==> src/rtl/spi_display_controller.sv <==
// SPI-slave command controller for the 4 LEDs and the single 7-seg digit, with a 0-F self-test fallback.
// Optional feature: define SPI_DISPLAY_ECHO_EN to make miso echo the last decoded command byte.
module spi_display_controller #(
  parameter int TICK_DIV     = 399_999,
  parameter int IDLE_TIMEOUT = 8,
  parameter int SYNC_STAGES  = 2
) (
  input  logic       FPGA_clk,
  input  logic       FPGA_reset,
  input  logic       arduino_sclk,
  input  logic       arduino_mosi,
  input  logic       arduino_ss_n,
  output logic       fpga_physical_miso,
  output logic [3:0] display_value,
  output logic       display_blank,
  output logic [3:0] led_value,
  output logic       mode_selftest,
  output logic       frame_err
);
  localparam int DIV_W = (TICK_DIV > 0) ? $clog2(TICK_DIV + 1) : 1;
  localparam int TMO_W = (IDLE_TIMEOUT > 0) ? $clog2(IDLE_TIMEOUT + 1) : 1;
  localparam logic [DIV_W-1:0] DIV_MAX = DIV_W'(TICK_DIV);
  localparam logic [TMO_W-1:0] TMO_MAX = TMO_W'(IDLE_TIMEOUT);

  typedef enum logic [1:0] {S_IDLE = 2'd0, S_SHIFT = 2'd1, S_DECODE = 2'd2} state_t;

  logic [SYNC_STAGES-1:0] r_sclk_sync, r_mosi_sync, r_ss_sync;
  logic                   r_sclk_d, r_ss_d;
  state_t                 r_state;
  logic [7:0]             r_shift;
  logic [3:0]             r_bit_cnt;
  logic                   r_overrun;
  logic [6:0]             r_tx;
  logic                   r_miso;
  logic [DIV_W-1:0]       r_div;
  logic [3:0]             r_count;
  logic [TMO_W-1:0]       r_tmo;
  logic [3:0]             r_disp, r_led;
  logic                   r_blank, r_selftest, r_ferr;
`ifdef SPI_DISPLAY_ECHO_EN
  logic [7:0]             r_echo;
`endif

  logic       w_sclk, w_mosi, w_ss;
  logic       w_sclk_rise, w_sclk_fall, w_ss_rise, w_ss_fall;
  logic       w_tick, w_valid_dec;
  logic [3:0] w_count_nxt;
  logic [7:0] w_tx_load;

  assign w_sclk      = r_sclk_sync[SYNC_STAGES-1];
  assign w_mosi      = r_mosi_sync[SYNC_STAGES-1];
  assign w_ss        = r_ss_sync[SYNC_STAGES-1];
  assign w_sclk_rise = w_sclk & ~r_sclk_d;
  assign w_sclk_fall = ~w_sclk & r_sclk_d;
  assign w_ss_rise   = w_ss & ~r_ss_d;
  assign w_ss_fall   = ~w_ss & r_ss_d;
  assign w_tick      = (r_div == DIV_MAX);
  assign w_count_nxt = r_count + 4'd1;
  assign w_valid_dec = (r_state == S_DECODE) && (r_shift[7:4] >= 4'h1) && (r_shift[7:4] <= 4'h5);
`ifdef SPI_DISPLAY_ECHO_EN
  assign w_tx_load   = r_echo;
`else
  assign w_tx_load   = {r_selftest, r_ferr, r_blank, 1'b0, r_disp};
`endif

  // Synchronisers reset low so a frame already open at reset release never produces an ss_n fall.
  always_ff @(posedge FPGA_clk or posedge FPGA_reset) begin
    if (FPGA_reset) begin
      r_sclk_sync <= '0;
      r_mosi_sync <= '0;
      r_ss_sync   <= '0;
      r_sclk_d    <= 1'b0;
      r_ss_d      <= 1'b0;
    end else begin
      r_sclk_sync <= {r_sclk_sync[SYNC_STAGES-2:0], arduino_sclk};
      r_mosi_sync <= {r_mosi_sync[SYNC_STAGES-2:0], arduino_mosi};
      r_ss_sync   <= {r_ss_sync[SYNC_STAGES-2:0], arduino_ss_n};
      r_sclk_d    <= w_sclk;
      r_ss_d      <= w_ss;
    end
  end

  // Frame FSM, tick divider, self-test count, idle timeout and display registers.
  always_ff @(posedge FPGA_clk or posedge FPGA_reset) begin
    if (FPGA_reset) begin
      r_state    <= S_IDLE;
      r_shift    <= 8'h00;
      r_bit_cnt  <= 4'd0;
      r_overrun  <= 1'b0;
      r_tx       <= 7'h00;
      r_miso     <= 1'b0;
      r_div      <= '0;
      r_count    <= 4'd0;
      r_tmo      <= '0;
      r_disp     <= 4'd0;
      r_led      <= 4'd0;
      r_blank    <= 1'b0;
      r_selftest <= 1'b0;
      r_ferr     <= 1'b0;
`ifdef SPI_DISPLAY_ECHO_EN
      r_echo     <= 8'h00;
`endif
    end else begin
      r_div <= w_tick ? '0 : r_div + DIV_W'(1);
      if (w_tick) begin
        r_count <= w_count_nxt;
      end
      if (w_tick && r_selftest) begin
        r_disp <= w_count_nxt;
        r_led  <= w_count_nxt;
      end
      // A valid frame in the same cycle as expiry wins, so expiry is only evaluated without one.
      if (w_valid_dec) begin
        r_tmo <= '0;
      end else if ((IDLE_TIMEOUT != 0) && w_tick && (r_tmo != TMO_MAX)) begin
        r_tmo <= r_tmo + TMO_W'(1);
        if ((r_tmo + TMO_W'(1)) == TMO_MAX) begin
          r_selftest <= 1'b1;
        end
      end

      case (r_state)
        S_IDLE: begin
          r_miso <= 1'b0;
          if (w_ss_fall) begin
            r_state   <= S_SHIFT;
            r_bit_cnt <= 4'd0;
            r_overrun <= 1'b0;
            r_tx      <= w_tx_load[6:0];
            r_miso    <= w_tx_load[7];
          end
        end
        S_SHIFT: begin
          if (w_ss_rise) begin
            r_miso <= 1'b0;
            if ((r_bit_cnt == 4'd8) && !r_overrun) begin
              r_state <= S_DECODE;
            end else begin
              r_ferr  <= 1'b1;
              r_state <= S_IDLE;
            end
          end else begin
            if (w_sclk_rise) begin
              r_shift <= {r_shift[6:0], w_mosi};
              if (r_bit_cnt == 4'd8) begin
                r_overrun <= 1'b1;
              end else begin
                r_bit_cnt <= r_bit_cnt + 4'd1;
              end
            end
            if (w_sclk_fall) begin
              r_tx   <= {r_tx[5:0], 1'b0};
              r_miso <= r_tx[6];
            end
          end
        end
        S_DECODE: begin
          r_state <= S_IDLE;
          r_miso  <= 1'b0;
          case (r_shift[7:4])
            4'h1: begin
              r_disp     <= r_shift[3:0];
              r_selftest <= 1'b0;
            end
            4'h2: begin
              r_led      <= r_shift[3:0];
              r_selftest <= 1'b0;
            end
            4'h3: r_blank <= r_shift[0];
            4'h4: begin
              r_selftest <= r_shift[0];
              if (r_shift[0]) begin
                r_count <= 4'd0;
              end
            end
            4'h5: r_ferr <= 1'b0;
            default: r_ferr <= 1'b1;
          endcase
`ifdef SPI_DISPLAY_ECHO_EN
          if (w_valid_dec) begin
            r_echo <= r_shift;
          end
`endif
        end
        default: begin
          r_state <= S_IDLE;
          r_miso  <= 1'b0;
        end
      endcase
    end
  end

  assign fpga_physical_miso = r_miso;
  assign display_value      = r_disp;
  assign display_blank      = r_blank;
  assign led_value          = r_led;
  assign mode_selftest      = r_selftest;
  assign frame_err          = r_ferr;
endmodule
==> config.mk <==
export PLATFORM = ihp-sg13g2
export DESIGN_NAME = spi_display_controller
export DESIGN_NICKNAME = d
export VERILOG_FILES = /design/src/rtl/spi_display_controller.sv
export SDC_FILE = /design/constraint.sdc
export NUM_CORES = 1
export LEC_CHECK = 0
export ABC_AREA = 1
export ABC_CLOCK_PERIOD_IN_PS = 1800
export BUFFER_PORTS_ARGS = -buffer_cell sg13g2_buf_2
export CAP_MARGIN = 20
export CORE_MARGIN = 25
export CORE_UTILIZATION = 55
export DETAILED_ROUTE_END_ITERATION = 8
export HOLD_SLACK_MARGIN = 0.12
export PLACE_DENSITY = 0.86
export SLEW_MARGIN = 20
export SYNTH_ARGS = -nofsm -noshare
export SYNTH_HDL_FRONTEND = slang
export SYNTH_SLANG_ARGS = --single-unit
==> constraint.sdc <==
create_clock -name FPGA_clk -period 1.8 [get_ports FPGA_clk]
set_input_delay 0.09 -clock FPGA_clk [delete_from_list [all_inputs] [get_ports FPGA_clk]]
set_output_delay 0.09 -clock FPGA_clk [all_outputs]
set_load 0.05 [all_outputs]
==> ihp-sg13g2_excerpts/config.mk <==
# Excerpt of ihp-sg13g2/config.mk
# The design's config.mk overrides what is set with ?=.
export DONT_USE_CELLS += \
sg13g2_lgcp_1 \
sg13g2_sighold \
sg13g2_slgcp_1 \
sg13g2_dfrbp_2
export IO_PLACER_V ?= Metal2
export IO_PLACER_H ?= Metal3
export MIN_ROUTING_LAYER    ?= Metal2
export MAX_ROUTING_LAYER    ?= Metal5
==> ihp-sg13g2_excerpts/tech.lef <==
# Excerpt of ihp-sg13g2/lef/sg13g2_tech.lef
LAYER Metal2
  TYPE ROUTING ;
  DIRECTION VERTICAL ;
  PITCH 0.48 ;
  WIDTH 0.20 ;
END Metal2
LAYER Metal3
  TYPE ROUTING ;
  DIRECTION HORIZONTAL ;
  PITCH 0.42 ;
  WIDTH 0.20 ;
END Metal3
LAYER Metal4
  TYPE ROUTING ;
  DIRECTION VERTICAL ;
  PITCH 0.48 ;
  WIDTH 0.20 ;
END Metal4
LAYER Metal5
  TYPE ROUTING ;
  DIRECTION HORIZONTAL ;
  PITCH 0.42 ;
  WIDTH 0.20 ;
END Metal5
# Excerpt of ihp-sg13g2/lef/sg13g2_stdcell.lef
SITE CoreSite
  CLASS CORE ;
  SIZE 0.48 BY 3.78 ;
END CoreSite
==> ihp-sg13g2_excerpts/setRC.tcl <==
# Excerpt of ihp-sg13g2/setRC.tcl
# kohm/um and pF/um, for estimates until the routed wires are extracted.
set_layer_rc -layer Metal2 -resistance 2.53519E-03 -capacitance 1.69121E-04
set_layer_rc -layer Metal3 -resistance 1.54329E-03 -capacitance 1.82832E-04
set_layer_rc -layer Metal4 -resistance 6.31424E-04 -capacitance 1.66454E-04
set_layer_rc -layer Metal5 -resistance 6.84051E-04 -capacitance 8.57431E-05
set_wire_rc -signal -resistance 2.07259E-03 -capacitance 1.73072E-04
set_wire_rc -clock -resistance 2.48603E-03 -capacitance 1.44812E-04
==> ihp-sg13g2_excerpts/cells.lib <==
/* An excerpt, not the whole library; the values are those that the flow read. Cells: for some kinds
   of gate, the type with the most instances after synthesis (run 1). Some cells of the worst setup
   path after layout (run 1) are included. Some of that path's arcs have their delay table, with
   only the index points near the path's slews and loads. Other cells, attributes and tables are
   omitted. */
/* ihp-sg13g2/lib/sg13g2_stdcell_typ_1p20V_25C.lib */
library (sg13g2_stdcell_typ_1p20V_25C) {
  delay_model : table_lookup;
  capacitive_load_unit (1,pf);
  leakage_power_unit : "1pW";
  time_unit : "1ns";
  voltage_unit : "1V";
  nom_temperature : 25;
  nom_voltage : 1.2;
  operating_conditions (sg13g2_stdcell_typ_1p20V_25C) {
    process : 1;
    temperature : 25;
    voltage : 1.2;
  }
  lu_table_template (TIMING_DELAY_7x7ds1) {
    variable_1 : input_net_transition;
    variable_2 : total_output_net_capacitance;
  }
  cell (sg13g2_buf_4) {
    area : 14.5152;
    pin (X) {
      direction : "output";
      function : "A";
      max_capacitance : 1.2;
      timing () {
        related_pin : "A";
        timing_sense : positive_unate;
        timing_type : combinational;
        cell_fall (TIMING_DELAY_7x7ds1) {
          index_1 ("0.0186, 0.0966, 0.174");
          index_2 ("0.001, 0.0936");
          values ( \
            "0.0624446, 0.126646", \
            "0.0998451, 0.165055", \
            "0.124525, 0.191821" \
          );
        }
      }
    }
    pin (A) {
      direction : "input";
      capacitance : 0.00370215;
    }
  }
  cell (sg13g2_dfrbpq_1) {
    area : 48.9888;
    cell_leakage_power : 510.516;
    pin (Q) {
      direction : "output";
      function : "IQ";
      max_capacitance : 0.3;
      timing () {
        related_pin : "CLK";
        timing_sense : non_unate;
        timing_type : rising_edge;
        cell_rise (TIMING_DELAY_7x7ds1) {
          index_1 ("0.0186, 0.0966, 0.174");
          index_2 ("0.001, 0.0234");
          values ( \
            "0.156312, 0.221556", \
            "0.193883, 0.259702", \
            "0.219552, 0.28525" \
          );
        }
      }
    }
    pin (CLK) {
      direction : "input";
      capacitance : 0.00276968;
    }
    pin (D) {
      direction : "input";
      capacitance : 0.00141962;
    }
    pin (RESET_B) {
      direction : "input";
      capacitance : 0.00508666;
    }
    ff (IQ,IQN) {
      clear : "RESET_B'";
      clocked_on : "CLK";
      next_state : "D";
    }
  }
  cell (sg13g2_inv_1) {
    area : 5.4432;
    cell_leakage_power : 63.0032;
    pin (Y) {
      direction : "output";
      function : "!(A)";
      max_capacitance : 0.3;
    }
    pin (A) {
      direction : "input";
      capacitance : 0.00286745;
    }
  }
  cell (sg13g2_nand2_1) {
    area : 7.2576;
    cell_leakage_power : 81.2456;
    pin (Y) {
      direction : "output";
      function : "!(A*B)";
      max_capacitance : 0.3;
    }
    pin (A) {
      direction : "input";
      capacitance : 0.00288593;
    }
    pin (B) {
      direction : "input";
      capacitance : 0.00297812;
    }
  }
  cell (sg13g2_nand2_2) {
    area : 10.8864;
    pin (Y) {
      direction : "output";
      function : "!(A*B)";
      max_capacitance : 0.6;
      timing () {
        related_pin : "A";
        timing_sense : negative_unate;
        timing_type : combinational;
        cell_fall (TIMING_DELAY_7x7ds1) {
          index_1 ("0.0186, 0.0966");
          index_2 ("0.001, 0.0468");
          values ( \
            "0.027759, 0.128487", \
            "0.0486642, 0.169885" \
          );
        }
      }
    }
    pin (A) {
      direction : "input";
      capacitance : 0.00559162;
    }
    pin (B) {
      direction : "input";
      capacitance : 0.00571313;
    }
  }
  cell (sg13g2_nand4_1) {
    area : 10.8864;
    pin (Y) {
      direction : "output";
      function : "!(A*B*C*D)";
      max_capacitance : 0.3;
      timing () {
        related_pin : "D";
        timing_sense : negative_unate;
        timing_type : combinational;
        cell_fall (TIMING_DELAY_7x7ds1) {
          index_1 ("0.0966, 0.174, 0.3294");
          index_2 ("0.001, 0.0234");
          values ( \
            "0.108794, 0.289985", \
            "0.1265, 0.313436", \
            "0.15249, 0.354015" \
          );
        }
      }
    }
    pin (A) {
      direction : "input";
      capacitance : 0.00287103;
    }
    pin (B) {
      direction : "input";
      capacitance : 0.00301034;
    }
    pin (C) {
      direction : "input";
      capacitance : 0.00302907;
    }
    pin (D) {
      direction : "input";
      capacitance : 0.00299934;
    }
  }
  cell (sg13g2_nor2_1) {
    area : 7.2576;
    cell_leakage_power : 82.9235;
    pin (Y) {
      direction : "output";
      function : "!(A+B)";
      max_capacitance : 0.3;
    }
    pin (A) {
      direction : "input";
      capacitance : 0.00304068;
    }
    pin (B) {
      direction : "input";
      capacitance : 0.00291906;
    }
  }
  cell (sg13g2_nor2b_1) {
    area : 9.072;
    pin (Y) {
      direction : "output";
      function : "!(A+!B_N)";
      max_capacitance : 0.3;
      timing () {
        related_pin : "A";
        timing_sense : negative_unate;
        timing_type : combinational;
        cell_rise (TIMING_DELAY_7x7ds1) {
          index_1 ("0.0186, 0.0966");
          index_2 ("0.001, 0.0234");
          values ( \
            "0.035322, 0.168088", \
            "0.0582541, 0.20336" \
          );
        }
      }
    }
    pin (A) {
      direction : "input";
      capacitance : 0.00292348;
    }
    pin (B_N) {
      direction : "input";
      capacitance : 0.00226593;
    }
  }
  cell (sg13g2_nor3_2) {
    area : 16.3296;
    pin (Y) {
      direction : "output";
      function : "!(A+B+C)";
      max_capacitance : 0.6;
      timing () {
        related_pin : "C";
        timing_sense : negative_unate;
        timing_type : combinational;
        cell_rise (TIMING_DELAY_7x7ds1) {
          index_1 ("0.0186, 0.0966, 0.174");
          index_2 ("0.001, 0.0468");
          values ( \
            "0.0462979, 0.253526", \
            "0.0695274, 0.282839", \
            "0.0837911, 0.313448" \
          );
        }
      }
    }
    pin (A) {
      direction : "input";
      capacitance : 0.00575969;
    }
    pin (B) {
      direction : "input";
      capacitance : 0.0057518;
    }
    pin (C) {
      direction : "input";
      capacitance : 0.00557185;
    }
  }
  cell (sg13g2_o21ai_1) {
    area : 9.072;
    cell_leakage_power : 126.64;
    pin (Y) {
      direction : "output";
      function : "!((A1+A2)*B1)";
      max_capacitance : 0.3;
    }
    pin (A1) {
      direction : "input";
      capacitance : 0.00337155;
    }
    pin (A2) {
      direction : "input";
      capacitance : 0.0033406;
    }
    pin (B1) {
      direction : "input";
      capacitance : 0.00320963;
    }
  }
}
Word level (Yosys, flattened, before mapping) --
Index checks and enable logic that the tools add are counted.
Word-level totals: output and inout port bits 12, logic and storage cells 118, flip-flop bits (word level) 69
Operators by class: reductions and logical operators 19, multiplexer cells 44, add/subtract/negate cells 4, $lt $le $gt $ge 2, equal/unequal tests 21, bitwise logic cells 9
Operator list (count):
- 4-bit two-way mux | 16
- 7-bit two-way mux | 3
- 19-bit by 1-bit adder with 19-bit output (second input constant) | 1
- 19-bit equality test (second input constant) | 1
- 19-bit two-way mux | 1
- 2-bit != test (second input constant) | 9
- 7-bit case mux with 2 select lines | 1
- 1-bit two-way mux | 13
- 4-bit by 1-bit adder with 4-bit output (second input constant) | 3
- 1-bit case mux with 2 select lines | 5
- 5-bit AND reduction | 2
- 4-bit by 2-bit equality test with 1-bit output (second input constant) | 2
- 4-bit by 3-bit equality test with 1-bit output (second input constant) | 2
- 4-bit equality test (second input constant) | 2
- 4-bit case mux with 2 select lines | 1
- 4-bit AND reduction | 2
- 2-bit two-way mux | 3
- 2-bit nonzero test | 3
- 1-bit logical AND | 5
- 1-bit NOT | 5
- 1-bit bitwise AND | 4
- 4-bit by 1-bit equality test with 1-bit output (second input constant) | 1
- 4-bit by 1-bit greater-or-equal comparator with 1-bit output (second input constant) | 1
- 4-bit by 3-bit <= comparator with 1-bit output (second input constant) | 1
- 11 further kinds | 12

Logic depth before layout (Yosys ltp) --
Gate-level depths: netlist (run 1).
depth after elaboration 7, mapped depth 13

Worst setup path before layout (run 1) --
Ideal clock, no wire load.
path type register to register, start point register r_div[0], end point register r_div[18], setup slack 0.210 ns, library setup time 0.120 ns, arrival time 1.470 ns, buffers on the path 0, cell stages (with the launch flop) 11, cell sequence dfrbpq_1 nand2_2 nor3_2 nand4_1 nor3_2 nand4_1 nor3_2 nand4_1 nand2_1 nand2_1 nor2b_1
Between the ends: longest elaborated chain between the ends 2
Ends and longest elaborated chain:
- from (decl) | line 35 | logic [DIV_W-1:0] r_div;
- from (signal assigned) | line 104 | r_div <= w_tick ? '0 : r_div + DIV_W'(1);
- 19-bit by 1-bit adder with 19-bit output or 19-bit equality test (tied branches) | line 104, 57
- 19-bit two-way mux (*) | line 104
Every way passes the cells marked *; elsewhere a longest branch is shown, timed or not. A chain may end at the register's enable or synchronous reset.

Worst setup path in the final report (run 1) --
Same ends and word-level chain as after synthesis.

The excerpt's cells in the synthesized netlist (run 1) --
Cells by type:
- dfrbpq_1 | count 69, area 3380.2 um^2
- inv_1 | count 58, area 315.7 um^2
- nand2_1 | count 55, area 399.2 um^2
- o21ai_1 | count 35, area 317.5 um^2
- nor2_1 | count 28, area 203.2 um^2
- nand4_1 | count 9, area 98.0 um^2
- nor2b_1 | count 8, area 72.6 um^2
- nor3_2 | count 3, area 49.0 um^2
- nand2_2 | count 2, area 21.8 um^2
- types not in the excerpt (13) | count 78, area 814.4 um^2
- total | count 345, area 5671.5 um^2

Cell delays on the worst setup path of the routed design (run 1) --
Extracted parasitics: loads include the wires, and delays are computed at the effective capacitance, not at the whole load.
Start of the path: path type register to register, launch clock arrival 0.3357 ns
Arcs:
- dfrbpq_1 | arc CLK -> Q, edge in and out rise -> rise, input wire delay 0.0000 ns, slew at the input 0.0324 ns, load capacitance 0.0188 pF, cell delay 0.2148 ns
- nand2_2 | arc A -> Y, edge in and out rise -> fall, input wire delay 0.0001 ns, slew at the input 0.0839 ns, load capacitance 0.0164 pF, cell delay 0.0849 ns
- nor3_2 | arc C -> Y, edge in and out fall -> rise, input wire delay 0.0002 ns, slew at the input 0.0682 ns, load capacitance 0.0260 pF, cell delay 0.1760 ns
- nand4_1 | arc A -> Y, edge in and out rise -> fall, input wire delay 0.0004 ns, slew at the input 0.1939 ns, load capacitance 0.0099 pF, cell delay 0.1867 ns
- nor3_2 | arc C -> Y, edge in and out fall -> rise, input wire delay 0.0001 ns, slew at the input 0.1600 ns, load capacitance 0.0163 pF, cell delay 0.1570 ns
- nand4_1 | arc D -> Y, edge in and out rise -> fall, input wire delay 0.0002 ns, slew at the input 0.1482 ns, load capacitance 0.0048 pF, cell delay 0.1518 ns
- buf_4 | arc A -> X, edge in and out fall -> fall, input wire delay 0.0000 ns, slew at the input 0.0956 ns, load capacitance 0.0233 pF, cell delay 0.1150 ns
- nor3_2 | arc C -> Y, edge in and out fall -> rise, input wire delay 0.0003 ns, slew at the input 0.0337 ns, load capacitance 0.0138 pF, cell delay 0.1088 ns
- nand4_1 | arc A -> Y, edge in and out rise -> fall, input wire delay 0.0001 ns, slew at the input 0.1218 ns, load capacitance 0.0072 pF, cell delay 0.1424 ns
- nand2_1 | arc A -> Y, edge in and out fall -> rise, input wire delay 0.0000 ns, slew at the input 0.1238 ns, load capacitance 0.0034 pF, cell delay 0.0574 ns
- nand2_1 | arc A -> Y, edge in and out rise -> fall, input wire delay 0.0000 ns, slew at the input 0.0440 ns, load capacitance 0.0050 pF, cell delay 0.0556 ns
- nor2b_1 | arc A -> Y, edge in and out fall -> rise, input wire delay 0.0000 ns, slew at the input 0.0437 ns, load capacitance 0.0026 pF, cell delay 0.0527 ns
At the end point: arrival time 1.8404 ns, required time 2.0163 ns, setup slack 0.1758 ns

==> insert_results.sql, run 1 <==
INSERT INTO impl_metrics (metric_group, metric, value, unit) VALUES
('outcome', 'outcome', 'complete, but fails checks', ''),
('outcome', 'violations_in_the_final_reports', 'max-fanout violations', ''),
('clock_network', 'clkLatencyLatePin', '0.34', 'ns'),
('die', 'die_area', '22970', 'um2'),
('pwr', 'power_switching_share', '0.1775', ''),
('die', 'tapcell.inserted', '0', ''),
('clock_network', 'cts_buffers', '17', ''),
('die', 'std_cell_rows', '26', ''),
('critical_path', 'cp_class', 'reg -> reg', ''),
('clock_network', 'htreeDepth', '4', ''),
('clock_network', 'clkSlewWorstSetupHoldPaths', '0.03', 'ns'),
('global_routing', 'first_global_vias', '2530', ''),
('clock_network', 'longest_clk_path_bufs', '2', ''),
('die', 'start_util', '0.5725', ''),
('placed_design', 'gp_routability_congestion', '0.4768', ''),
('routing', 'first_iter_violations', '187', ''),
('placed_design', 'port_buffers', '16', ''),
('global_routing', 'gr-usage-all-layers', '0.05586', ''),
('sta', 'skew', '0.004970', 'ns'),
('finish', 'syn_to_final_growth', '14.11', '%'),
('critical_path', 'critical_path.startpoint_type', 'flip-flop', ''),
('synth', 'synth_nets', '350', ''),
('routing', 'drc', '0', ''),
('pwr', 'cellPowerDensity', '574.8', 'nW/um2'),
('critical_path', 'cpPeakStageDelay', '0.21', 'ns'),
('sta', 'timing_worst_slew_pin_value', '0.3901', 'ns'),
('sta', 'finalSetupTns', '0', 'ns'),
('routing', 'route.vias.total', '2504', ''),
('critical_path', 'critPathCaptureType', 'flip-flop', ''),
('sta', 'fmax', '0.6157', 'GHz'),
('sta', 'period_share', '0.9023', ''),
('clock_network', 'cts_sinks', '69', ''),
('finish', 'fill_cells', '463', ''),
('synth', 'ys.warnings.count', '1', ''),
('sta', 'report.final.hold_viol_count', '0', ''),
('pwr', 'clock_power_share', '0.299', ''),
('critical_path', 'slowest_stage', 'sg13g2_dfrbpq_1', ''),
('sta', 'final_period_minus_worst_setup_slack', '1.624', 'ns'),
('sta', 'fanout_violations', '1', ''),
('routing', 'vias_per_cell', '6.092', ''),
('run', 'timing.max_cap.violations', '0', ''),
('critical_path', 'cp_data_arrival_time', '1.84', 'ns'),
('die', 'fp.coreArea', '9907', 'um2'),
('finish', 'multiInputGateArea', '1947', 'um2'),
('critical_path', 'critical_path.cell_chain', 'nand2_2 -> nor3_2 -> nand4_1 -> nor3_2 -> nand4_1 -> buf_4 -> nor3_2 -> nand4_1 -> nand2_1 -> nand2_1 -> nor2b_1', ''),
('min_path', 'min_path_type', 'reg -> reg', ''),
('routing', 'drt-pass1-iter-count', '4', ''),
('pwr', 'power_leakage', '256.8', 'nW'),
('finish', 'layout_common_cells', '69 x sg13g2_inv_1, 69 x sg13g2_dfrbpq_1, 55 x sg13g2_nand2_1', ''),
('synth', 'postSynthAreaPerCell', '16.44', 'um2'),
('die', 'die_height', '151.6', 'um'),
('pwr', 'comb_power_share', '0.070', ''),
('routing', 'routed_wl', '8679', 'um'),
('pwr', 'power.share.sequential', '0.631', ''),
('synth', 'netlist_area', '5672', 'um2'),
('sta', 'final-setup-viol-count', '0', ''),
('finish', 'layout-drive-gt1-share', '0.09732', ''),
('synth', 'yosys.cell_types.count', '22', ''),
('synth', 'synth_sequential_area_ratio', '0.5960', ''),
('pwr', 'power.ir.vdd_worst', '5459', 'uV'),
('clock_network', 'clock_tree_from_tritoncts', 'done', ''),
('die', 'io_pins', '17', ''),
('global_routing', 'grt_antenna_before_repair', '0', ''),
('clock_network', 'post_cts_resize_count', '0', ''),
('pwr', 'p_sw', '0.6604', 'mW'),
('die', 'die_width', '151.6', 'um'),
('sta', 'slew_viol_final', '0', ''),
('global_routing', 'grt_first_pass_wirelength', '14750', 'um'),
('finish', 'final_net_count', '407', ''),
('sta', 'hold-worst-slack', '0.1942', 'ns'),
('placed_design', 'detailed_place_hpwl', '6490', 'um');
[layout make-up]
type / count / share of cell area
multi-input combinational: 214 / 0.3008
clock buffer: 17 / 0.06056
clock inverter: 11 / 0.009251
timing repair buffer: 42 / 0.05831
inverter: 58 / 0.04878
sequential: 69 / 0.5223
[cells in the mapped netlist (3+ instances only)]
master	count	area share
sg13g2_o21ai_1	35	0.056
sg13g2_nor2_1	28	0.036
sg13g2_nor4_1	4	0.0077
sg13g2_nand3_1	12	0.019
sg13g2_a22oi_1	7	0.013
sg13g2_nand4_1	9	0.017
sg13g2_buf_1	4	0.0051
sg13g2_nor3_2	3	0.0086
sg13g2_a21oi_1	23	0.037
sg13g2_inv_1	58	0.056
sg13g2_nor3_1	9	0.014
sg13g2_dfrbpq_1	69	0.60
sg13g2_nand2_1	55	0.070
sg13g2_xor2_1	4	0.010
sg13g2_xnor2_1	7	0.018
sg13g2_nor2b_1	8	0.013
[cell families after synthesis]
kind of cell | Yosys count | synth area share
AOI/OAI and AO/OA | 67 | 0.1106
DFF | 69 | 0.5960
buffers and inverters | 62 | 0.06078
and+or+nand+nor | 136 | 0.2044
xor gates and xnor gates | 11 | 0.02815
[registers in the layout (all words and copies together) (netlist names)]
name                flops
display_value           4
r_state                 2
frame_err               1
r_count                 4
display_blank           1
r_div                  19
r_bit_cnt               4
r_ss_d                  1
r_tx                    7
r_sclk_sync             2
r_overrun               1
led_value               4
r_tmo                   4
fpga_physical_miso      1
mode_selftest           1
r_mosi_sync             2
r_sclk_d                1
r_ss_sync               2
r_shift                 8
[repair_timing]
item                                    4_1_cts  5_1_grt
hold buffers                                  4        0
hold endpoints to repair                      4        0
setup buffers                                 0        1
endpoints found under the setup margin        0        1
[through the flow]
stage	util	power, mW	std cells	setup WS (ns)	instance area, um2
floorplan	-	2.548	345	0.2095	5672
global placement	0.5996	2.606	378	0.2724	5940
detailed placement	0.5996	2.619	378	0.1170	5940
CTS	0.6518	3.743	410	0.1100	6457
global route	0.6533	3.874	411	0.04677	6472
finish	0.6533	3.720	411	0.1758	6472
[routing by layer]
| metal | GRT usage | up-vias | wire, um |
|---|---|---|---|
| Metal2 | 0.1346 | 1137 | 4240 |
| Metal3 | 0.09200 | 61 | 4052 |
| Metal4 | 0.001550 | 3 | 356 |
| Metal1 | - | 1303 | - |
| Metal5 | 0 | - | 29 |
[path summary, 6_finish.rpt]
kind                             endpoint  depth (start not counted)            from  slack [ns]
hold / removal             r_sclk_sync[1]                          0  r_sclk_sync[0]        0.19
min in group asynchronous      r_shift[4]                          3      FPGA_reset        0.42
setup reg to reg                r_div[18]                         11        r_div[0]        0.18
hold reg to reg            r_sclk_sync[1]                          0  r_sclk_sync[0]        0.19
max in group asynchronous         r_tx[2]                          5      FPGA_reset        0.82
setup / recovery                r_div[18]                         11        r_div[0]        0.18
[critical path: cells and delay by family (launching register included)]
kind	cells	cell delay, ns
buffers and inverters	1	0.11
AND/OR/NAND/NOR	10	1.18
flip-flops	1	0.21
[power by group through the flow]
stage,logic (mW),registers (mW),clock network [mW]
2_1_floorplan,0.186,2.36,0
3_5_place_dp,0.250,2.37,0
3_3_place_gp,0.241,2.36,0
4_1_cts,0.261,2.35,1.14
6_report,0.261,2.35,1.11
5_1_grt,0.301,2.36,1.21
No activity file was read; power rests on OpenSTA's default activity.
==> run 2, diff against run 1 <==
- ABC_CLOCK_PERIOD_IN_PS: 1800 -> 2050
- PLACE_DENSITY: 0.86 -> 0.78
- clock period: 1.8 -> 2.05 ns (I/O delays scaled with it)
==> run 2 against run 1 <==
Compared with the run above: the flow still finishes with violations (max-fanout violations); via count increased by 0.24%; total power decreased by 12%; largest cell class unchanged; sequential cell count unchanged; setup slack improved by 0.11 ns.
==> insert_results.sql, run 2 (synthesized netlist as in run 1, its figures left out) <==
INSERT INTO impl_metrics (metric_group, metric, value, unit) VALUES
('critical_path', 'crit_buf_inv', '0', ''),
('min_path', 'worstHoldStart', 'r_ss_sync[0]', ''),
('routing', 'vias_per_cell', '6.167', ''),
('finish', 'non_filler_instances', '407', ''),
('pwr', 'cellPowerDensity', '508.3', 'nW/um2'),
('sta', 'report.final.hold_viol_count', '0', ''),
('die', 'die_area', '22970', 'um2'),
('run', 'timing.max_cap.violations', '0', ''),
('placed_design', 'port_buffers', '16', ''),
('sta', 'final_period_minus_worst_setup_slack', '1.762', 'ns'),
('sta', 'grt_setup_unrepaired', 'false', ''),
('global_routing', 'global_route_metal3_usage', '0.09125', ''),
('finish', 'syn_to_final_growth', '13.47', '%'),
('critical_path', 'cp_class', 'reg -> reg', ''),
('critical_path', 'cpPeakStageDelay', '0.34', 'ns'),
('critical_path', 'worstReg2RegStart', 'r_div[0]', ''),
('global_routing', 'gr-max-usage-layer', 'Metal2', ''),
('sta', 'skew', '0.004181', 'ns'),
('routing', 'metal3_wirelength', '4051', 'um'),
('routing', 'first_iter_violations', '182', ''),
('pwr', 'power_leakage', '255.4', 'nW'),
('routing', 'drt-pass1-iter-count', '4', ''),
('finish', 'layout_common_cells', '69 x sg13g2_inv_1, 69 x sg13g2_dfrbpq_1, 55 x sg13g2_nand2_1', ''),
('finish', 'largest_register_ffs', '19', ''),
('clock_network', 'htreeDepth', '4', ''),
('clock_network', 'longest_clk_path_bufs', '2', ''),
('critical_path', 'worst-path-stages', '10', ''),
('clock_network', 'clock_tree_from_tritoncts', 'done', ''),
('global_routing', 'first_global_vias', '2537', ''),
('critical_path', 'cp_data_arrival_time', '1.97', 'ns'),
('sta', 'fanout_violations', '1', ''),
('clock_network', 'clk_root_buffer_cell', 'sg13g2_buf_4', ''),
('min_path', 'hold_path_end', 'r_ss_sync[1]', ''),
('routing', 'drc', '0', ''),
('critical_path', 'critical_path.startpoint_type', 'flip-flop', ''),
('global_routing', 'use_metal4', '0', ''),
('global_routing', 'global_route.overflow_total', '0', ''),
('sta', 'final-setup-viol-count', '0', ''),
('critical_path', 'critical_path.reg2reg.endpoint', 'r_div[18]', ''),
('global_routing', 'maximum_number_of_pins_on_one_net_before_global_route_repair', '17', ''),
('routing', 'routed_wl', '8897', 'um'),
('finish', 'antenna_diodes', '0', ''),
('sta', 'slew_viol_final', '0', ''),
('die', 'tapcell.inserted', '0', ''),
('clock_network', 'clkLatencyLatePin', '0.33', 'ns'),
('routing', 'route.vias.total', '2510', ''),
('finish', 'fin_area', '6436', 'um2'),
('clock_network', 'clkSlewWorstSetupHoldPaths', '0.03', 'ns'),
('sta', 'timing_worst_slew_pin_value', '0.3544', 'ns'),
('critical_path', 'cp_data_required_time', '2.26', 'ns'),
('min_path', 'min_path_type', 'reg -> reg', ''),
('critical_path', 'cp_top_family', 'simple AND/OR/NAND/NOR gates', ''),
('placed_design', 'placed_cells_incl_taps', '375', ''),
('sta', 'fmax', '0.5675', 'GHz'),
('die', 'start_util', '0.5725', ''),
('finish', 'register_name_with_the_most_flops', 'r_div', ''),
('sta', 'period_share', '0.8595', ''),
('critical_path', 'critical_path.cell_chain', 'nand2_2 -> nor3_2 -> nand4_1 -> nor3_2 -> nand4_1 -> nor3_2 -> nand4_1 -> nand2_1 -> nand2_1 -> nor2b_1', ''),
('sta', 'max-slew-margin-rel', '0.8587', ''),
('routing', 'detail-route-antenna-nets', '0', ''),
('global_routing', 'grt_util_metal2', '0.1424', ''),
('placed_design', 'dpl-instance-area', '5919', 'um2'),
('outcome', 'violations_in_the_final_reports', 'max-fanout violations', ''),
('finish', 'largest_registers', 'r_div x19, r_shift x8, r_tx x7', ''),
('routing', 'wl_metal4', '454', 'um'),
('clock_network', 'cts_buffers', '17', ''),
('global_routing', 'grt_antenna_before_repair', '0', ''),
('die', 'die_width', '151.6', 'um'),
('critical_path', 'rrSetupSlack', '0.29', 'ns'),
('outcome', 'outcome', 'complete, but fails checks', ''),
('clock_network', 'postCtsSetupRepairBufs', '0', ''),
('sta', 'finalSetupTns', '0', 'ns'),
('finish', 'layout-drive-gt1-share', '0.09582', ''),
('die', 'die_height', '151.6', 'um'),
('critical_path', 'slowest_stage', 'sg13g2_nand4_1', ''),
('min_path', 'count_of_cells_along_the_worst_hold_path', '0', ''),
('finish', 'final_net_count', '403', ''),
('die', 'fp.coreArea', '9907', 'um2'),
('placed_design', 'gp_routability_congestion', '0.4630', ''),
('routing', 'drt-wirelength-per-cell', '21.86', 'um'),
('pwr', 'power.ir.vdd_worst', '5379', 'uV'),
('routing', 'metal2_length', '4391', 'um'),
('global_routing', 'grt_first_pass_wirelength', '15180', 'um'),
('die', 'io_pins', '17', ''),
('placed_design', 'detailed_place_hpwl', '6658', 'um'),
('global_routing', 'gr-usage-all-layers', '0.05700', ''),
('critical_path', 'r2r_cells', '10', ''),
('clock_network', 'cts_sinks', '69', ''),
('critical_path', 'critPathCaptureType', 'flip-flop', ''),
('critical_path', 'worst-path-max-fanout', '5', ''),
('die', 'std_cell_rows', '26', '');
## run 2: stage by stage
| stage | setup WS, ns | util | total power, mW | hold slack, ns |
|---|---|---|---|---|
| 5_1_grt | 0.07047 | 0.6496 | 3.400 | 0.2013 |
| 3_3_place_gp | 0.4157 | 0.5974 | 2.291 | 0.1841 |
| 6_report | 0.2880 | 0.6496 | 3.271 | 0.1934 |
| 3_5_place_dp | 0.3209 | 0.5974 | 2.305 | 0.1842 |
| 2_1_floorplan | 0.4595 | - | 2.237 | 0.1347 |
| 4_1_cts | 0.3047 | 0.6496 | 3.292 | 0.1929 |
## run 2: power breakdown
part / internal, mW / switching (mW)
Clock: 0.604 / 0.374
Sequential: 2.00 / 0.0639
Combinational: 0.0801 / 0.148
Total: 2.69 / 0.586
## run 2: repair_timing
item / CTS / global route
hold buffers: 4 / 0
setup endpoints to repair: 0 / 0
hold endpoints to repair: 4 / 0
gates resized for setup: 0 / 0
## run 2: how the worst max path moves through the flow
stage             start         to  slack [ns]
2_1_floorplan  r_div[0]  r_div[18]        0.46
3_3_place_gp   r_div[0]  r_div[18]        0.42
3_5_place_dp   r_div[0]  r_div[18]        0.32
4_1_cts        r_div[0]  r_div[18]        0.30
5_1_grt        r_div[0]  r_div[18]        0.07
6_report       r_div[0]  r_div[18]        0.29
## run 2: per-layer routing
metal,vias to the layer above,part of all wire
Metal1,1300,-
Metal2,1124,0.49
Metal5,-,0
Metal4,0,0.051
Metal3,86,0.46
## run 2: final cells by class
| cell class | count | area, um2 |
|---|---|---|
| multi-input cells | 214 | 1947 |
| flip-flops and latches | 69 | 3380 |
| repair buffers | 38 | 341.1 |
| inverters | 58 | 315.7 |
| fillers | 483 | 3471 |
| clock buffers | 17 | 391.9 |
| clock inverters | 11 | 59.88 |
==> run 3, diff against run 2 <==
- ABC_CLOCK_PERIOD_IN_PS: 2050 -> 1550
- CORE_UTILIZATION: 55 -> 54
- PLACE_DENSITY: 0.78 -> 0.8
- clock period: 2.05 -> 1.55 ns (I/O delays scaled with it)
==> run 3 against run 2 <==
Compared with the run above: the flow still finishes with violations (max-fanout violations); sequential cell count stayed put; sequential share of layout area is 1.1 points lower; register-to-register slack worse by 0.23 ns; cell area is 2.3% higher; core utilization is 0.89 points higher; clock power is 32% higher; critical endpoint is now r_div[17]; final cell count is 4.4% higher; setup slack worse by 0.23 ns; via count is 1.3% higher; total power is 32% higher.
==> insert_results.sql, run 3 (synthesized netlist as in run 1, its figures left out) <==
INSERT INTO impl_metrics (metric_group, metric, value, unit) VALUES
('critical_path', 'cp_data_arrival_time', '1.70', 'ns'),
('finish', 'syn_to_final_growth', '16.12', '%'),
('placed_design', 'detailed_place_hpwl', '6529', 'um'),
('sta', 'final_period_minus_worst_setup_slack', '1.487', 'ns'),
('placed_design', 'port_buffers', '16', ''),
('sta', 'period_share', '0.9596', ''),
('sta', 'max-slew-margin-rel', '0.8357', ''),
('routing', 'metal3_wirelength', '4165', 'um'),
('global_routing', 'gr-usage-all-layers', '0.05422', ''),
('routing', 'vias_per_cell', '5.981', ''),
('global_routing', 'global_route.overflow_total', '0', ''),
('critical_path', 'cp_class', 'reg -> reg', ''),
('routing', 'first_iter_violations', '178', ''),
('routing', 'drt-pass1-iter-count', '4', ''),
('die', 'std_cell_rows', '26', ''),
('sta', 'grt_setup_unrepaired', 'true', ''),
('global_routing', 'grt_antenna_before_repair', '0', ''),
('clock_network', 'clkSlewWorstSetupHoldPaths', '0.03', 'ns'),
('sta', 'timing_worst_slew_pin_value', '0.4120', 'ns'),
('finish', 'layout_common_cells', '67 x sg13g2_inv_1, 67 x sg13g2_dfrbpq_1, 55 x sg13g2_nand2_1', ''),
('die', 'fp.coreArea', '10000', 'um2'),
('die', 'start_util', '0.5671', ''),
('sta', 'fanout_violations', '1', ''),
('routing', 'drc', '0', ''),
('die', 'die_width', '152.5', 'um'),
('outcome', 'outcome', 'complete, but fails checks', ''),
('placed_design', 'placed_cells_incl_taps', '382', ''),
('routing', 'routed_wl', '8869', 'um'),
('finish', 'non_filler_instances', '425', ''),
('finish', 'antenna_diodes', '0', ''),
('finish', 'largest_registers', 'r_div x19, r_shift x8, r_tx x7', ''),
('die', 'tapcell.inserted', '0', ''),
('routing', 'route.vias.total', '2542', ''),
('critical_path', 'critPathCaptureType', 'flip-flop', ''),
('routing', 'drt-wirelength-per-cell', '20.87', 'um'),
('critical_path', 'cp_data_required_time', '1.76', 'ns'),
('outcome', 'violations_in_the_final_reports', 'max-fanout violations', ''),
('pwr', 'power_leakage', '252.1', 'nW'),
('critical_path', 'rrSetupSlack', '0.06', 'ns'),
('finish', 'final_net_count', '421', ''),
('die', 'io_pins', '17', ''),
('clock_network', 'clk_root_buffer_cell', 'sg13g2_buf_4', ''),
('clock_network', 'htreeDepth', '4', ''),
('finish', 'largest_register_ffs', '19', ''),
('min_path', 'min_path_type', 'reg -> reg', ''),
('placed_design', 'dpl-instance-area', '5973', 'um2'),
('pwr', 'power.ir.vdd_worst', '5245', 'uV'),
('critical_path', 'slowest_stage', 'sg13g2_dfrbpq_2', ''),
('global_routing', 'maximum_number_of_pins_on_one_net_before_global_route_repair', '17', ''),
('clock_network', 'cts_sinks', '69', ''),
('pwr', 'totalPowerFinal', '4.327', 'mW'),
('global_routing', 'first_global_vias', '2590', ''),
('clock_network', 'clkLatencyLatePin', '0.33', 'ns'),
('die', 'die_height', '152.5', 'um'),
('sta', 'final-setup-viol-count', '0', ''),
('placed_design', 'gp_routability_congestion', '0.4787', ''),
('critical_path', 'cpPeakStageDelay', '0.19', 'ns'),
('finish', 'register_name_with_the_most_flops', 'r_div', ''),
('sta', 'report.final.hold_viol_count', '0', ''),
('sta', 'slew_viol_final', '0', ''),
('clock_network', 'clock_tree_from_tritoncts', 'done', ''),
('pwr', 'cellPowerDensity', '656.9', 'nW/um2'),
('clock_network', 'longest_clk_path_bufs', '2', ''),
('finish', 'fill_cells', '475', ''),
('sta', 'skew', '0.006645', 'ns'),
('finish', 'fin_area', '6586', 'um2'),
('critical_path', 'critical_path.startpoint_type', 'flip-flop', ''),
('finish', 'layout-drive-gt1-share', '0.1129', ''),
('routing', 'detail-route-antenna-nets', '0', ''),
('routing', 'metal2_length', '4446', 'um'),
('routing', 'wl_metal4', '257', 'um'),
('critical_path', 'worst-path-max-fanout', '4', ''),
('critical_path', 'critical_path.cell_chain', 'nand2_2 -> nor3_2 -> nand4_1 -> nor3_2 -> nand4_1 -> buf_2 -> nor3_2 -> nand4_1 -> buf_1 -> nand2_1 -> nor2_1', ''),
('global_routing', 'grt_first_pass_wirelength', '14890', 'um'),
('die', 'die_area', '23250', 'um2'),
('run', 'timing.max_cap.violations', '0', ''),
('sta', 'fmax', '0.6723', 'GHz'),
('clock_network', 'cts_buffers', '17', '');
-- run 3: timing repair --
| action | 4_1_cts | 5_1_grt |
|---|---|---|
| setup buffers | 0 | 11 |
| hold endpoints to repair | 7 | 0 |
| hold buffers | 4 | 0 |
| gates resized for setup | 0 | 7 |
| setup endpoints to repair | 0 | 10 |
-- run 3: path summary, 6_finish.rpt --
path | from | to | cells past startpoint
setup / recovery | r_div[1] | r_div[17] | 11
hold / removal | r_sclk_sync[0] | r_sclk_sync[1] | 0
setup reg to reg | r_div[1] | r_div[17] | 11
hold reg to reg | r_sclk_sync[0] | r_sclk_sync[1] | 0
max in group asynchronous | FPGA_reset | r_div[17] | 5
min in group asynchronous | FPGA_reset | r_mosi_sync[0] | 3
-- run 3: area by class of cell --
| class | count | area [um2] | share of cell area |
|---|---|---|---|
| clock buffer | 17 | 391.9 | 0.05950 |
| clock inverter | 11 | 59.88 | 0.009091 |
| inverter | 58 | 319.3 | 0.04848 |
| multi-input combinational | 214 | 1954 | 0.2967 |
| sequential | 69 | 3384 | 0.5138 |
| timing repair buffer | 56 | 477.2 | 0.07245 |
-- run 3: power by group --
part	internal, mW	total [mW]	switching [mW]
sequential	2.65	2.73	0.0852
combinational	0.108	0.307	0.198
clock	0.797	1.29	0.488
total	3.55	4.33	0.772
-- run 3: through the flow --
step | setup slack, ns | utilization | TNS [ns] | hold WS (ns)
after floorplan | -0.04050 | - | -0.04050 | 0.1097
after global placement | 0.1644 | 0.5972 | 0 | 0.1682
after detailed placement | 0.08138 | 0.5972 | 0 | 0.1688
after CTS | 0.06581 | 0.6489 | 0 | 0.1932
after global routing | -0.03492 | 0.6586 | -0.09694 | 0.1914
final | 0.06260 | 0.6586 | 0 | 0.1932
-- run 3: worst max-delay path, delay by kind of cell, from the launching register on --
kind | cells | cell delay (ns)
flops | 1 | 0.19
simple gates | 9 | 0.95
buf+inv | 2 | 0.22
-- run 3: layer usage --
metal | vias to the layer above | share of wire | track usage
Metal1 | 1342 | - | -
Metal2 | 1135 | 0.50 | 0.1261
Metal3 | 65 | 0.47 | 0.09398
Metal4 | 0 | 0.029 | 0
Metal5 | - | 0 | 0
